<file path="config.mk">
export PLATFORM = asap7
export DESIGN_NAME = a_mult_prep_flat
export DESIGN_NICKNAME = d
export VERILOG_FILES = /design/src/rtl/a_mult_prep_if.sv /design/src/rtl/a_mult_prep.sv /design/src/flat_wrapper.sv
export SDC_FILE = /design/constraint.sdc
export NUM_CORES = 1
export LEC_CHECK = 0
export ABC_AREA = 1
export BUFFER_PORTS_ARGS = -buffer_cell BUFx2_ASAP7_75t_R
export CAP_MARGIN = 20
export CORE_MARGIN = 2.5
export CORE_UTILIZATION = 58
export CORNER = WC
export CTS_CLUSTER_SIZE = 14
export DETAILED_ROUTE_END_ITERATION = 6
export GPL_TIMING_DRIVEN = 0
export PLACE_DENSITY_LB_ADDON = 0.1
export SLEW_MARGIN = 15
export SYNTH_ARGS = -nofsm -noshare
export SYNTH_HDL_FRONTEND = slang
export SYNTH_SLANG_ARGS = --single-unit
</file>
<file path="constraint.sdc">
# times in ps, capacitances in fF
create_clock -name clk -period 530 [get_ports clk]
set_input_delay 53 -clock clk [delete_from_list [all_inputs] [get_ports clk]]
set_output_delay 53 -clock clk [all_outputs]
set_load 2 [all_outputs]
</file>
<file path="src/rtl/a_mult_prep_if.sv">
`default_nettype none
// ============================================================================
// Module   : a_mult_prep_if
// Function : Input pair and output multiples handshake bundle for a_mult_prep
// Revision : 1.0 - initial release
// ============================================================================
interface a_mult_prep_if;
    logic        in_valid;
    logic        in_ready;
    logic [12:0] in_a;
    logic [3:0]  in_s;
    logic        out_valid;
    logic        out_ready;
    logic [12:0] a;
    logic [12:0] ax2;
    logic [12:0] ax3;
    logic [12:0] ax4;
    logic [3:0]  s;
    logic [7:0]  idx;
    logic        last;
    logic        err;

    modport slave (
        input  in_valid, in_a, in_s, out_ready,
        output in_ready, out_valid, a, ax2, ax3, ax4, s, idx, last, err
    );

    modport master (
        output in_valid, in_a, in_s, out_ready,
        input  in_ready, out_valid, a, ax2, ax3, ax4, s, idx, last, err
    );
endinterface
`default_nettype wire

</file>
<file path="src/rtl/a_mult_prep.sv">
`default_nettype none
// ============================================================================
// Module   : a_mult_prep
// Function : Precomputes a, 2a, 3a, 4a and a sign-magnitude secret per
//            coefficient, buffered in a 2-entry FIFO with frame indexing.
// Revision : 1.0 - initial release
// ============================================================================
module a_mult_prep #(
    parameter int N_COEFF = 256
) (
    input  wire logic     clk,
    input  wire logic     rst,
    a_mult_prep_if.slave  bus
);
    localparam logic [7:0] c_last_idx = 8'(N_COEFF - 1);

    logic [12:0] r_a   [2];
    logic [12:0] r_ax2 [2];
    logic [12:0] r_ax3 [2];
    logic [12:0] r_ax4 [2];
    logic [3:0]  r_s   [2];
    logic [7:0]  r_idx [2];
    logic        r_wr_ptr;
    logic        r_rd_ptr;
    logic [1:0]  r_count;
    logic [7:0]  r_wr_idx;
    logic        r_err;

    logic        w_in_ready;
    logic        w_out_valid;
    logic        w_push;
    logic        w_pop;
    logic [12:0] w_ax2;
    logic [12:0] w_ax3;
    logic [12:0] w_ax4;
    logic [3:0]  w_s_abs;
    logic        w_s_legal;
    logic [3:0]  w_s_sm;

    // Handshake decoded from registered occupancy only
    assign w_in_ready  = (r_count < 2'd2);
    assign w_out_valid = (r_count != 2'd0);
    assign w_push      = bus.in_valid && w_in_ready;
    assign w_pop       = w_out_valid && bus.out_ready;

    assign w_ax2 = {bus.in_a[11:0], 1'b0};
    assign w_ax4 = {bus.in_a[10:0], 2'b00};
    assign w_ax3 = bus.in_a + w_ax2;

    // Legal secrets are -4..+4; 4'hC is -4 in two's complement
    assign w_s_abs   = bus.in_s[3] ? (4'd0 - bus.in_s) : bus.in_s;
    assign w_s_legal = bus.in_s[3] ? (bus.in_s >= 4'hC) : (bus.in_s <= 4'h4);
    assign w_s_sm    = w_s_legal ? {bus.in_s[3], w_s_abs[2:0]} : 4'b0000;

    always_ff @(posedge clk or posedge rst) begin
        if (rst) begin
            for (int i = 0; i < 2; i++) begin
                r_a[i]   <= '0;
                r_ax2[i] <= '0;
                r_ax3[i] <= '0;
                r_ax4[i] <= '0;
                r_s[i]   <= '0;
                r_idx[i] <= '0;
            end
        end else if (w_push) begin
            r_a[r_wr_ptr]   <= bus.in_a;
            r_ax2[r_wr_ptr] <= w_ax2;
            r_ax3[r_wr_ptr] <= w_ax3;
            r_ax4[r_wr_ptr] <= w_ax4;
            r_s[r_wr_ptr]   <= w_s_sm;
            r_idx[r_wr_ptr] <= r_wr_idx;
        end
    end

    always_ff @(posedge clk or posedge rst) begin
        if (rst) begin
            r_wr_ptr <= 1'b0;
            r_rd_ptr <= 1'b0;
            r_count  <= 2'd0;
            r_wr_idx <= 8'd0;
            r_err    <= 1'b0;
        end else begin
            if (w_push) begin
                r_wr_ptr <= ~r_wr_ptr;
                r_wr_idx <= (r_wr_idx == c_last_idx) ? 8'd0 : r_wr_idx + 8'd1;
                if (!w_s_legal) begin
                    r_err <= 1'b1;
                end
            end
            if (w_pop) begin
                r_rd_ptr <= ~r_rd_ptr;
            end
            case ({w_push, w_pop})
                2'b10:   r_count <= r_count + 2'd1;
                2'b01:   r_count <= r_count - 2'd1;
                default: r_count <= r_count;
            endcase
        end
    end

    assign bus.in_ready  = w_in_ready;
    assign bus.out_valid = w_out_valid;
    assign bus.a         = r_a[r_rd_ptr];
    assign bus.ax2       = r_ax2[r_rd_ptr];
    assign bus.ax3       = r_ax3[r_rd_ptr];
    assign bus.ax4       = r_ax4[r_rd_ptr];
    assign bus.s         = r_s[r_rd_ptr];
    assign bus.idx       = r_idx[r_rd_ptr];
    assign bus.last      = (r_idx[r_rd_ptr] == c_last_idx);
    assign bus.err       = r_err;
endmodule
`default_nettype wire

</file>
<file path="src/flat_wrapper.sv">
// flat-port wrapper written by rule: the top's interface ports become plain ports
module a_mult_prep_flat 
#(
    parameter int N_COEFF = 256
)
  (clk, rst, bus_in_valid, bus_in_a, bus_in_s, bus_out_ready, bus_in_ready, bus_out_valid, bus_a, bus_ax2, bus_ax3, bus_ax4, bus_s, bus_idx, bus_last, bus_err);
  a_mult_prep_if bus_i ();
  input  wire logic clk;
  input  wire logic rst;
  input wire logic [$bits(bus_i.in_valid)-1:0] bus_in_valid;
  input wire logic [$bits(bus_i.in_a)-1:0] bus_in_a;
  input wire logic [$bits(bus_i.in_s)-1:0] bus_in_s;
  input wire logic [$bits(bus_i.out_ready)-1:0] bus_out_ready;
  output wire logic [$bits(bus_i.in_ready)-1:0] bus_in_ready;
  output wire logic [$bits(bus_i.out_valid)-1:0] bus_out_valid;
  output wire logic [$bits(bus_i.a)-1:0] bus_a;
  output wire logic [$bits(bus_i.ax2)-1:0] bus_ax2;
  output wire logic [$bits(bus_i.ax3)-1:0] bus_ax3;
  output wire logic [$bits(bus_i.ax4)-1:0] bus_ax4;
  output wire logic [$bits(bus_i.s)-1:0] bus_s;
  output wire logic [$bits(bus_i.idx)-1:0] bus_idx;
  output wire logic [$bits(bus_i.last)-1:0] bus_last;
  output wire logic [$bits(bus_i.err)-1:0] bus_err;
  assign bus_i.in_valid = bus_in_valid;
  assign bus_i.in_a = bus_in_a;
  assign bus_i.in_s = bus_in_s;
  assign bus_i.out_ready = bus_out_ready;
  assign bus_in_ready = bus_i.in_ready;
  assign bus_out_valid = bus_i.out_valid;
  assign bus_a = bus_i.a;
  assign bus_ax2 = bus_i.ax2;
  assign bus_ax3 = bus_i.ax3;
  assign bus_ax4 = bus_i.ax4;
  assign bus_s = bus_i.s;
  assign bus_idx = bus_i.idx;
  assign bus_last = bus_i.last;
  assign bus_err = bus_i.err;
  a_mult_prep #(.N_COEFF(N_COEFF)) u_core (.clk(clk), .rst(rst), .bus(bus_i));
endmodule
</file>
---- After elaboration in Yosys (flattened, before gate mapping) ----
Index checks and enable logic that the tools add are counted.
operators by class
  add/sub/neg operators ................... 5
  order comparisons ....................... 6
  eq/ne operators ......................... 4
  muxes and demuxes ....................... 35
  bitwise logic cells ..................... 5
  reductions and logical operators ........ 6
operators by type and width
  operator                                                         count
  2-to-1 mux 13 bit                                                13
  bitwise mux 26 bit                                               4
  2-to-1 mux 8 bit                                                 5
  2-to-1 mux 4 bit                                                 5
  bitwise mux 16 bit                                               1
  == test 8 bit (second input constant)                            2
  adder 13 bit                                                     1
  demux 13 bit (select 1 bit)                                      1
  adder 8 x 1 -> 8 bit (second input constant)                     1
  bitwise mux 8 bit                                                1
  demux 8 bit (select 1 bit)                                       1
  demux 4 bit (select 1 bit)                                       1
  >= comparator 2 bit (second input constant)                      2
  >= comparator 4 bit (second input constant)                      1
  less-or-equal comparator 4 x 3 -> 1 bit (second input constant)  1
  NOT 1 -> 2 bit                                                   2
  case mux 2 bit (2 select lines)                                  1
  nonzero test 2 bit                                               2
  logical AND 1 bit                                                3
  2-to-1 mux 3 bit                                                 1
  NOT 1 bit                                                        3
  subtractor 1 x 3 -> 3 bit (first input constant)                 1
  adder 2 x 1 -> 2 bit (second input constant)                     1
  == test 2 x 1 -> 1 bit (second input constant)                   1
  other kinds (6)                                                  6
storage, ports and cells
  register bits ........................... 141
  bits of input ports ..................... 21
  output and inout bits ................... 68

---- Logic depth before layout (Yosys ltp) ----
Gate-level depths: netlist of the first run.
  depth in word-level cells ............... 6
  gate-level depth with buffers ........... 10
  mapped depth without buffers ............ 9

---- Worst setup path before layout of the first run ----
Ideal clock, no wire load.
  kind .................................... flip-flop to output port
  start point ............................. reg u_core.r_rd_ptr
  end point ............................... out bus_ax2[10]
  arrival ................................. 357.7 ps
  path slack .............................. 119.3 ps
  stages on the path, launching flop included .. 6
  path buffers ............................ 4
  path through ............................ DFFASRHQNx1 BUFx2 BUFx2 BUFx2 OA21x2 BUFx2
on the way
  cells in the longest elaborated chain, start to end .. 4
RTL lines
  element                                               line                RTL
  start, declared                                       a_mult_prep.sv:24   logic r_rd_ptr;
  start signal, assigned                                a_mult_prep.sv:91   r_rd_ptr <= ~r_rd_ptr;
  NOT 1 -> 2 bit (not written as such)                  a_mult_prep.sv:104  assign bus.ax2 = r_ax2[r_rd_ptr];
  2-to-1 mux 13 bit (not written as such) (3 in a row)  a_mult_prep.sv:104
  end, declared                                         flat_wrapper.sv:17  output wire logic [$bits(bus_i.ax2)-1:0] bus_ax2;
Every way passes these cells. The select of a mux whose other input is x is not followed.

---- Worst setup path after layout of the first run ----
  start point ............................. reg u_core.r_rd_ptr
  end point ............................... out bus_ax4[10]
on the way
  cells in the longest elaborated chain, start to end .. 4
RTL lines
  element                                               line                RTL
  NOT 1 -> 2 bit (not written as such)                  a_mult_prep.sv:106  assign bus.ax4 = r_ax4[r_rd_ptr];
  2-to-1 mux 13 bit (not written as such) (3 in a row)  a_mult_prep.sv:106
  end, declared                                         flat_wrapper.sv:19  output wire logic [$bits(bus_i.ax4)-1:0] bus_ax4;
Every way passes these cells. The select of a mux whose other input is x is not followed.

==> results.json, run 1 <==
{
  "grt_pass1_wl_mm": 2.54,
  "max_cap_viol_count": 0,
  "async_reset_ff_share_pct": 100,
  "wl_per_cell_um": 1.91,
  "syn_inst": 563,
  "synth_cell_types": 27,
  "fp.dieH_um": 16.4,
  "groute.usage.overall_pct": 7.39,
  "cp_data_required_time_ps": 477,
  "dr.first_iter.drc_count": 73,
  "antenna_cells": 0,
  "leakagePower_nw": 817,
  "initial_core_util_pct": 59.9,
  "crit_type": "register to primary output",
  "power_mw": 0.959,
  "cts_root_buffer": "BUFx4",
  "worst-path-buf-inv": 4,
  "gr-total-overflow": 0,
  "path_clk_slew_ps": 41,
  "synth_ff_type": "DFFASRHQNx1",
  "grt_setup_unrepaired": "yes",
  "synthTopCellsByArea": "DFFASRHQNx1 44%, AO21x1 8.8%, NOR2x1 7.8%, XOR2x2 6.0%, BUFx2 5.1%",
  "cts_buffer_depth": 2,
  "ir_worst_vdd_uv": 7420,
  "grt_start_max_net_pins": 32,
  "route.vias.total": 5306,
  "nets": 782,
  "cts_buffers": 9,
  "setup_viol_count_final": 0,
  "ys_seq_area_share_pct": 44.1,
  "drc": 0,
  "num_rows": 41,
  "dp.cells": 815,
  "dieArea_um2": 267,
  "period_share_pct": 98.3,
  "ys_ff_latch": 87,
  "io_buffer_count": 80,
  "synth_top_area_cell": "DFFASRHQNx1",
  "fmax_ghz": 1.92,
  "clk_latency_ps": 96,
  "relSlewSlack_pct": 61.7,
  "wirelength_mm": 1.62,
  "ys_top_cells_by_count": "87 x DFFASRHQNx1, 82 x INVx1, 75 x AO21x1",
  "drtAntennaViolNets": 0,
  "p_per_area_mw_per_mm2": 10600,
  "hold_violations": 0,
  "final_cells": 848,
  "arrival_ps": 468,
  "yosysTopAreaCellShare_pct": 44.1,
  "cts_tree": "done",
  "design.core.area_um2": 125,
  "final_area_um2": 90.8,
  "hold_class": "primary input to register",
  "area_growth_pct": 21.4,
  "yosysMostFrequentCell": "DFFASRHQNx1",
  "routed_via_density": 6.26,
  "avgSynthCellArea_um2": 0.133,
  "htree_levels": 3,
  "crit_top_cell": "BUFx2",
  "yosysWarnings": 1,
  "cts.sinks": 87,
  "syn_area_um2": 74.8,
  "startpoint_type": "register",
  "path_cells": "BUFx2 -> BUFx2 -> NAND2x1 -> OA21x2 -> BUFx2 -> BUFx2",
  "critPathMaxFanout": 10,
  "dp_hpwl_mm": 1.28,
  "place_congestion": 0.548,
  "finClkSkew_ps": 7.83,
  "outcome": "finished clean",
  "placed_area_um2": 87.6,
  "grt_pass1_vias": 4942,
  "die_w_um": 16.4,
  "ios": 89,
  "tightestPinTransition_ps": 123,
  "cp-end-kind": "primary output",
  "period_needed_ps": 521,
  "drv_slew": 0,
  "nFillCells": 679,
  "dr.pass1.iters": 2,
  "slowest_delay_ps": 107,
  "drive_gt1_share_pct": 33.9,
  "path_delay_family": "buffers and inverters",
  "slowest_stage": "DFFASRHQNx1"
}
## layer usage
layer,global-route usage [%],vias up,routed length (µm),share of wire [%]
M3,15.0,341,788,49
M6,0,0,0,0
M5,2.69,0,73,4.5
M1,-,2022,-,-
M2,16.2,2874,571,35
M4,2.29,69,187,12
M7,0,-,0,0
## where the power goes
part / total [mW] / switching, mW / internal (mW)
Sequential: 0.298 / 0.0434 / 0.255
Clock: 0.0936 / 0.0542 / 0.0394
Combinational: 0.567 / 0.291 / 0.275
Total: 0.959 / 0.389 / 0.569
## path summary, 6_finish.rpt
path	startpoint	to	slack, ps	cells past startpoint
setup / recovery	u_core.r_rd_ptr	bus_ax4[10]	9	6
min in group asynchronous	rst	u_core.r_idx[0]	26	4
hold reg to reg	u_core.bus.err	u_core.bus.err	81	1
setup reg to reg	u_core.r_count[1]	u_core.r_wr_idx[7]	100	8
hold / removal	bus_in_a[4]	u_core.r_ax4[19]	14	3
max in group asynchronous	rst	u_core.r_ax4[11]	381	5
## placed cells by master, fill, tap and decap left out, types with 3 or more instances in the layout
master	instances
NOR2x1	67
BUFx3	6
BUFx4	9
BUFx2	147
XNOR2x2	5
DFFASRHQNx1	87
AND2x2	17
INVx4	3
TIELOx1	3
AND3x1	17
OA21x2	29
NAND2x1	43
AO21x1	75
XOR2x2	28
TIEHIx1	87
OAI21x1	16
INVx1	81
AOI21x1	22
## logic make-up after synthesis
kind of cell,after synthesis,synth area share [%]
compound gates,144,18.9
xor+xnor,35,7.54
simple gates,154,18.6
buf+inv,141,10.8
other cells,2,0.117
flops,87,44.1
## timing repair
item,in CTS,in global routing
resized for setup,2,0
setup buffers,1,0
hold buffers,16,1
endpoints found under the hold margin,42,1
endpoints found under the setup margin,29,23
## sequential cells by signal, summed over array words and instances, names as in the netlist
| signal | count |
|---|---|
| u_core.r_ax3 | 24 |
| u_core.r_ax4 | 20 |
| u_core.r_idx | 16 |
| u_core.r_s | 8 |
| u_core.r_wr_idx | 8 |
| u_core.r_a | 4 |
| u_core.r_ax2 | 2 |
| u_core.r_count | 2 |
| u_core.bus.err | 1 |
| u_core.r_rd_ptr | 1 |
| u_core.r_wr_ptr | 1 |
## through the flow
| step | util (%) | hold slack [ps] | setup slack [ps] | setup TNS, ps |
|---|---|---|---|---|
| 3_5_place_dp | 70.1 | 82.5 | 56.6 | 0 |
| 5_1_grt | 72.7 | 9.27 | -13.2 | -203 |
| 6_report | 72.7 | 14.5 | 9.20 | 0 |
| 2_1_floorplan | - | 63.6 | 72.9 | 0 |
| 4_1_cts | 72.6 | 0.304 | 7.07 | 0 |
| 3_3_place_gp | 69.5 | 82.2 | -61.3 | -4926 |
## cell type report
cell class              count  area, µm²  share of cell area, %
well taps                  82       2.39                   2.63
inverters                  83       3.69                   4.06
clock inverters             5      0.671                  0.739
tie cells                  90       3.94                   4.34
flip-flops and latches     87       33.0                   36.3
plain buffers              57       4.36                   4.80
clock buffers              11       1.30                   1.43
multi-input cells         333       33.7                   37.1
repair buffers            100       7.79                   8.58
## worst register-to-register path, stage by stage (launching register included)
cell         delay, ps
DFFASRHQNx1        135
AND2x4              61
NAND2x2             23
NOR2x1              27
AND2x2              43
NAND2x1             25
NOR2x1              30
NAND2x1             25
XOR2x2              36
No activity file was read; power rests on OpenSTA's default activity.
==> run 2, diff against run 1 <==
--- a/config.mk
+++ b/config.mk
@@ -6,7 +6,8 @@
 export NUM_CORES = 1
 export LEC_CHECK = 0
 export ABC_AREA = 1
-export BUFFER_PORTS_ARGS = -buffer_cell BUFx2_ASAP7_75t_R
+export ABC_CLOCK_PERIOD_IN_PS = 530
+export BUFFER_PORTS_ARGS = -buffer_cell BUFx4_ASAP7_75t_R
 export CAP_MARGIN = 20
 export CORE_MARGIN = 2.5
 export CORE_UTILIZATION = 58
@@ -14,7 +15,7 @@
 export CTS_CLUSTER_SIZE = 14
 export DETAILED_ROUTE_END_ITERATION = 6
 export GPL_TIMING_DRIVEN = 0
-export PLACE_DENSITY_LB_ADDON = 0.1
+export PLACE_DENSITY = 0.82
 export SLEW_MARGIN = 15
 export SYNTH_ARGS = -nofsm -noshare
 export SYNTH_HDL_FRONTEND = slang
==> run 2 against run 1 <==
Non-clock buffer count down 8. Global-route usage rose by 0.090 points. Wire length is 0.43% higher. First-iteration DRC count up 52%. Setup slack gained 14 ps. Utilization grew 1.2 points. Via count is 1.4% higher. Power increased by 5.2%. Highest routed layer unchanged. Sequential cell count did not move. Critical path type unchanged. Combinational power rose by 9.5%. Maximum frequency grew 2.7%. Die area unchanged.
==> results.json, run 2 (synthesis gave the netlist of run 1 again) <==
{
  "outcome": "finished clean",
  "drv_slew": 0,
  "initial_core_util_pct": 59.9,
  "largest_register": "u_core.r_ax3",
  "finClkSkew_ps": 6.33,
  "grt_pass1_wl_mm": 2.57,
  "place_ws_ps": 53.9,
  "wl_m4_um": 198,
  "dr_wl_m3_um": 813,
  "dieArea_um2": 267,
  "fmax_ghz": 1.97,
  "htree_levels": 3,
  "timing.rr.end": "u_core.r_ax3[21]",
  "slowest_stage": "DFFASRHQNx1",
  "multi_input_area_um2": 33.7,
  "regArea_um2": 33.0,
  "path_clk_slew_ps": 39,
  "r2r_slack_ps": 99,
  "setup_slack_ps": 22.9,
  "drive_gt1_share_pct": 33.2,
  "period_needed_ps": 507,
  "clk_latency_ps": 94,
  "ios": 89,
  "gr-total-overflow": 0,
  "cts_buffers": 9,
  "worstHoldPathCells": 2,
  "hold_violations": 0,
  "grt_setup_unrepaired": "no",
  "antenna_cells": 0,
  "place_congestion": 0.576,
  "routed_via_density": 6.41,
  "cp_data_required_time_ps": 477,
  "route.vias.total": 5382,
  "hold_start": "bus_in_a[3]",
  "path_cells": "BUFx3 -> BUFx4f -> OA21x2 -> BUFx2 -> BUFx4",
  "drtAntennaViolNets": 0,
  "die_w_um": 16.4,
  "area_growth_pct": 23.4,
  "nFillCells": 674,
  "critPathMaxFanout": 19,
  "hold_end": "u_core.r_ax4[18]",
  "power_mw": 1.01,
  "reg_top3": "u_core.r_ax3 (24), u_core.r_ax4 (20), u_core.r_idx (16)",
  "tightestPinTransition_ps": 106,
  "slowest_delay_ps": 109,
  "reg2reg_from": "u_core.r_count[1]",
  "path_delay_family": "buffers and inverters",
  "layout_commonest_cell": "BUFx4",
  "grt_start_max_net_pins": 35,
  "grt_pass1_vias": 4986,
  "cts.sinks": 87,
  "max_cap_viol_count": 0,
  "fp.dieH_um": 16.4,
  "rr_worst_depth": 5,
  "fin_tns_setup_ps": 0,
  "design.core.area_um2": 125,
  "nets": 774,
  "cp-end-kind": "primary output",
  "largest_reg_flops": 24,
  "leakagePower_nw": 873,
  "groute.usage.overall_pct": 7.48,
  "startpoint_type": "register",
  "num_rows": 41,
  "dr.first_iter.drc_count": 111,
  "wl_per_cell_um": 1.94,
  "hold_class": "primary input to register",
  "relSlewSlack_pct": 66.8,
  "cts_buffer_depth": 2,
  "setup_viol_count_final": 0,
  "dr.pass1.iters": 4,
  "final_cells": 839,
  "wirelength_mm": 1.63,
  "cts_tree": "done",
  "wirelength_m2_um": 544,
  "worst-path-buf-inv": 4,
  "arrival_ps": 454,
  "dp_hpwl_mm": 1.29,
  "crit_type": "register to primary output",
  "cts_root_buffer": "BUFx4",
  "io_buffer_count": 80,
  "dp.cells": 815,
  "period_share_pct": 95.7,
  "ir_worst_vdd_uv": 7400,
  "drc": 0,
  "most-common-layout-cells": "89 x BUFx4, 87 x DFFASRHQNx1, 87 x TIEHIx1",
  "p_per_area_mw_per_mm2": 10900
}
## run 2: layout make-up
type	count	area share (%)
Buffer	57	4.80
Clock buffer	13	1.60
Clock inverter	2	0.174
Inverter	83	4.00
Multi-Input combinational cell	333	36.5
Sequential cell	87	35.7
Tap cell	82	2.59
Tie cell	90	4.27
Timing Repair Buffer	92	10.3
## run 2: repair_timing
action / in CTS / in global routing
hold buffers: 8 / 1
endpoints found under the hold margin: 30 / 1
resized for setup: 2 / 4
setup endpoints to repair: 31 / 23
setup buffers: 1 / 0
## run 2: worst max-delay path by stage
stage	end	from	slack (ps)	cells after the start
floorplan	u_core.bus.err	rst	73	1
global placement	u_core.r_ax4[24]	rst	-67	2
detailed placement	bus_ax4[10]	u_core.r_rd_ptr	54	6
CTS	bus_ax4[12]	u_core.r_rd_ptr	3	6
global route	bus_ax2[7]	u_core.r_rd_ptr	6	5
finish	bus_ax2[7]	u_core.r_rd_ptr	23	5
## run 2: metrics by stage
step / cell area (µm²) / utilization (%) / hold slack, ps
6_report: 92.3 / 73.9 / 6.28
5_1_grt: 92.3 / 73.9 / 1.24
4_1_cts: 92.1 / 73.7 / 1.90
3_5_place_dp: 89.9 / 71.9 / 85.1
3_3_place_gp: 89.2 / 71.4 / 81.7
2_1_floorplan: 78.6 / - / 63.6
## run 2: where the power goes
group	internal, mW	total (mW)	leakage (nW)	switching, mW
Sequential	0.255	0.299	210	0.0436
Combinational	0.328	0.621	636	0.292
Clock	0.0405	0.0894	27.7	0.0489
## run 2: worst register-to-register path: stages (launching register included)
cell and delay, ps:
DFFASRHQNx1 131, AND3x1 54, BUFx2 38, BUFx3 53
BUFx2 74, OA21x2 52
## run 2: routing by layer
metal	share of wire [%]	track usage (%)	up-vias
M3	50	15.6	389
M7	0	0	-
M1	-	-	2005
M2	33	16.1	2914
M5	4.4	2.54	0
M6	0	0	0
M4	12	2.26	74
==> run 3, diff against run 2 <==
--- a/config.mk
+++ b/config.mk
@@ -7,13 +7,13 @@
 export LEC_CHECK = 0
 export ABC_AREA = 1
 export ABC_CLOCK_PERIOD_IN_PS = 530
-export BUFFER_PORTS_ARGS = -buffer_cell BUFx4_ASAP7_75t_R
 export CAP_MARGIN = 20
 export CORE_MARGIN = 2.5
-export CORE_UTILIZATION = 58
+export CORE_UTILIZATION = 64
 export CORNER = WC
 export CTS_CLUSTER_SIZE = 14
 export DETAILED_ROUTE_END_ITERATION = 6
+export DONT_BUFFER_PORTS = 1
 export GPL_TIMING_DRIVEN = 0
 export PLACE_DENSITY = 0.82
 export SLEW_MARGIN = 15
==> run 3 against run 2 <==
Via count is 5.4% lower. Die area is 6.6% lower. Combinational power is 21% lower. Sequential share of layout area is 2.9 points higher. Non-clock buffer count is 59 lower. First-iteration DRC count is 29% lower. Clock power is 2.7% lower. Utilization is 1.6 points higher. Highest routed layer unchanged. Wire length is 1.1% lower. Final cell count is 7.4% lower.
==> results.json, run 3 (synthesis gave the netlist of run 1 again) <==
{
  "crit_end": "bus_ax2[2]",
  "grt_setup_unrepaired": "no",
  "critPathMaxFanout": 10,
  "rr_worst_depth": 6,
  "internal_power_mw": 0.507,
  "crit_type": "register to primary output",
  "fmax_ghz": 1.96,
  "grt_pass1_wl_mm": 2.50,
  "clk_latency_ps": 94,
  "cp-end-kind": "primary output",
  "dieArea_um2": 250,
  "path_depth": 5,
  "initial_core_util_pct": 66.1,
  "cts_buffers": 9,
  "final_area_um2": 85.4,
  "gr-total-overflow": 0,
  "cts_tree": "done",
  "period_needed_ps": 510,
  "max_cap_viol_count": 0,
  "largest_reg_flops": 24,
  "postCtsSetupBuffers": 0,
  "timing.rr.end": "u_core.r_ax4[15]",
  "fin_tns_setup_ps": 0,
  "drive_gt1_share_pct": 27.6,
  "htree_levels": 3,
  "pwr-share-clk_pct": 10.0,
  "path_delay_family": "buffers and inverters",
  "nets": 715,
  "path_cells": "BUFx2 -> BUFx2 -> NAND2x1 -> OA21x2 -> BUFx2",
  "place_congestion": 0.555,
  "cts_root_buffer": "BUFx4",
  "r2r_slack_ps": 60,
  "design.core.area_um2": 113,
  "worst-path-buf-inv": 3,
  "place_ws_ps": 66.6,
  "drtAntennaViolNets": 0,
  "reg2reg_from": "u_core.r_count[1]",
  "slowest_stage": "DFFASRHQNx1",
  "nFillCells": 574,
  "crit_top_cell": "BUFx2",
  "hold_class": "primary input to register",
  "p_per_area_mw_per_mm2": 10200,
  "seqPwrFrac_pct": 34.3,
  "die_w_um": 15.8,
  "routed_via_density": 6.56,
  "hold_violations": 0,
  "grt_start_max_net_pins": 35,
  "critPathLaunch": "u_core.r_rd_ptr",
  "cp_data_required_time_ps": 477,
  "tightestPinTransition_ps": 160,
  "area_growth_pct": 14.2,
  "cts.sinks": 87,
  "outcome": "finished clean",
  "slowest_delay_ps": 111,
  "antenna_cells": 0,
  "ir_worst_vdd_uv": 5900,
  "cts_buffer_depth": 2,
  "setup_viol_count_final": 0,
  "ios": 89,
  "drc": 0,
  "startpoint_type": "register",
  "wirelength_mm": 1.61,
  "largest_register": "u_core.r_ax3",
  "most-common-layout-cells": "87 x DFFASRHQNx1, 87 x TIEHIx1, 84 x BUFx2",
  "reg_top3": "u_core.r_ax3 (24), u_core.r_ax4 (20), u_core.r_idx (16)",
  "fp.dieH_um": 15.8,
  "finClkSkew_ps": 6.05,
  "groute.usage.overall_pct": 7.89,
  "io_buffer_count": 0,
  "relSlewSlack_pct": 50.1,
  "num_rows": 39,
  "path_clk_slew_ps": 40,
  "wl_per_cell_um": 2.07,
  "route.vias.total": 5094,
  "placed_area_um2": 81.6,
  "arrival_ps": 457,
  "setup_slack_ps": 19.6,
  "dp_hpwl_mm": 1.22,
  "switching_share_pct": 41.9,
  "drv_slew": 0,
  "grt_pass1_vias": 4685,
  "switchingPower_mw": 0.366,
  "dr.first_iter.drc_count": 79,
  "combPwrFrac_pct": 55.8,
  "leakagePower_nw": 744,
  "dr.pass1.iters": 4,
  "period_share_pct": 96.3
}
==> run 3: changes by cell type in the layout (fill, tap and decap cells not counted) <==
cell | previous run | this run
BUFx4f | 2 | 1
BUFx10 | 2 | 1
BUFx4 | 89 | 9
BUFx2 | 58 | 84
BUFx3 | 8 | 6
INVx5 | 0 | 1
INVx4 | 2 | 1
==> run 3: per-layer routing <==
metal | track usage (%) | up-vias | routed length, µm
M1 | - | 1887 | -
M2 | 17.3 | 2719 | 535
M3 | 15.8 | 419 | 772
M4 | 3.05 | 69 | 228
M5 | 2.36 | 0 | 73
M6 | 0 | 0 | 0
M7 | 0 | - | 0
==> run 3: power groups by stage <==
stage | combinational, mW | sequential [mW] | clock, mW
6_report | 0.488 | 0.300 | 0.0870
5_1_grt | 0.515 | 0.304 | 0.0928
4_1_cts | 0.492 | 0.300 | 0.0879
3_5_place_dp | 0.480 | 0.304 | 0
3_3_place_gp | 0.471 | 0.303 | 0
2_1_floorplan | 0.419 | 0.299 | 0
==> run 3: how the worst min path moves through the flow <==
stage                      start                  to  slack, ps  depth (start not counted)
floorplan           bus_in_a[11]      u_core.r_a[24]         64                          1
global placement    bus_in_a[12]      u_core.r_a[25]         64                          1
detailed placement           rst      u_core.bus.err         53                          1
CTS                  bus_in_s[1]       u_core.r_s[2]        0.5                          3
global route         bus_in_a[3]     u_core.r_ax4[5]        0.4                          3
finish              bus_in_valid  u_core.r_wr_idx[1]          6                          3
==> run 3: final cells by class <==
type | count | area [µm²] | share of cell area (%)
tap | 78 | 2.27 | 2.66
timing repair buffer | 33 | 2.90 | 3.40
inverter | 83 | 3.69 | 4.32
clock inverter | 2 | 0.175 | 0.205
sequential | 87 | 33.0 | 38.6
buffer | 57 | 4.36 | 5.10
multi-input combinational | 333 | 33.7 | 39.4
clock buffer | 14 | 1.41 | 1.66
tie | 90 | 3.94 | 4.61
==> run 3: worst register-to-register path, delay by kind of cell, from the launching register on <==
| kind | cells | stage delay, ps |
|---|---|---|
| flip-flops | 1 | 147 |
| AND/OR/NAND/NOR | 1 | 59 |
| buffers and inverters | 4 | 193 |
| AO/OA/AOI/OAI | 1 | 43 |
==> run 3: repair_timing <==
action	in CTS	in global routing
endpoints found under the hold margin	53	1
endpoints found under the setup margin	22	2
hold buffers	30	1
gates resized for setup	1	1
==> run 3: per-stage QoR <==
stage	hold WS [ps]	util (%)	cells	total power, mW
2_1_floorplan	63.6	-	651	0.718
3_3_place_gp	64.4	71.5	729	0.774
3_5_place_dp	53.0	72.1	731	0.784
4_1_cts	0.454	75.4	776	0.879
5_1_grt	0.375	75.5	777	0.912
6_report	5.70	75.5	777	0.874
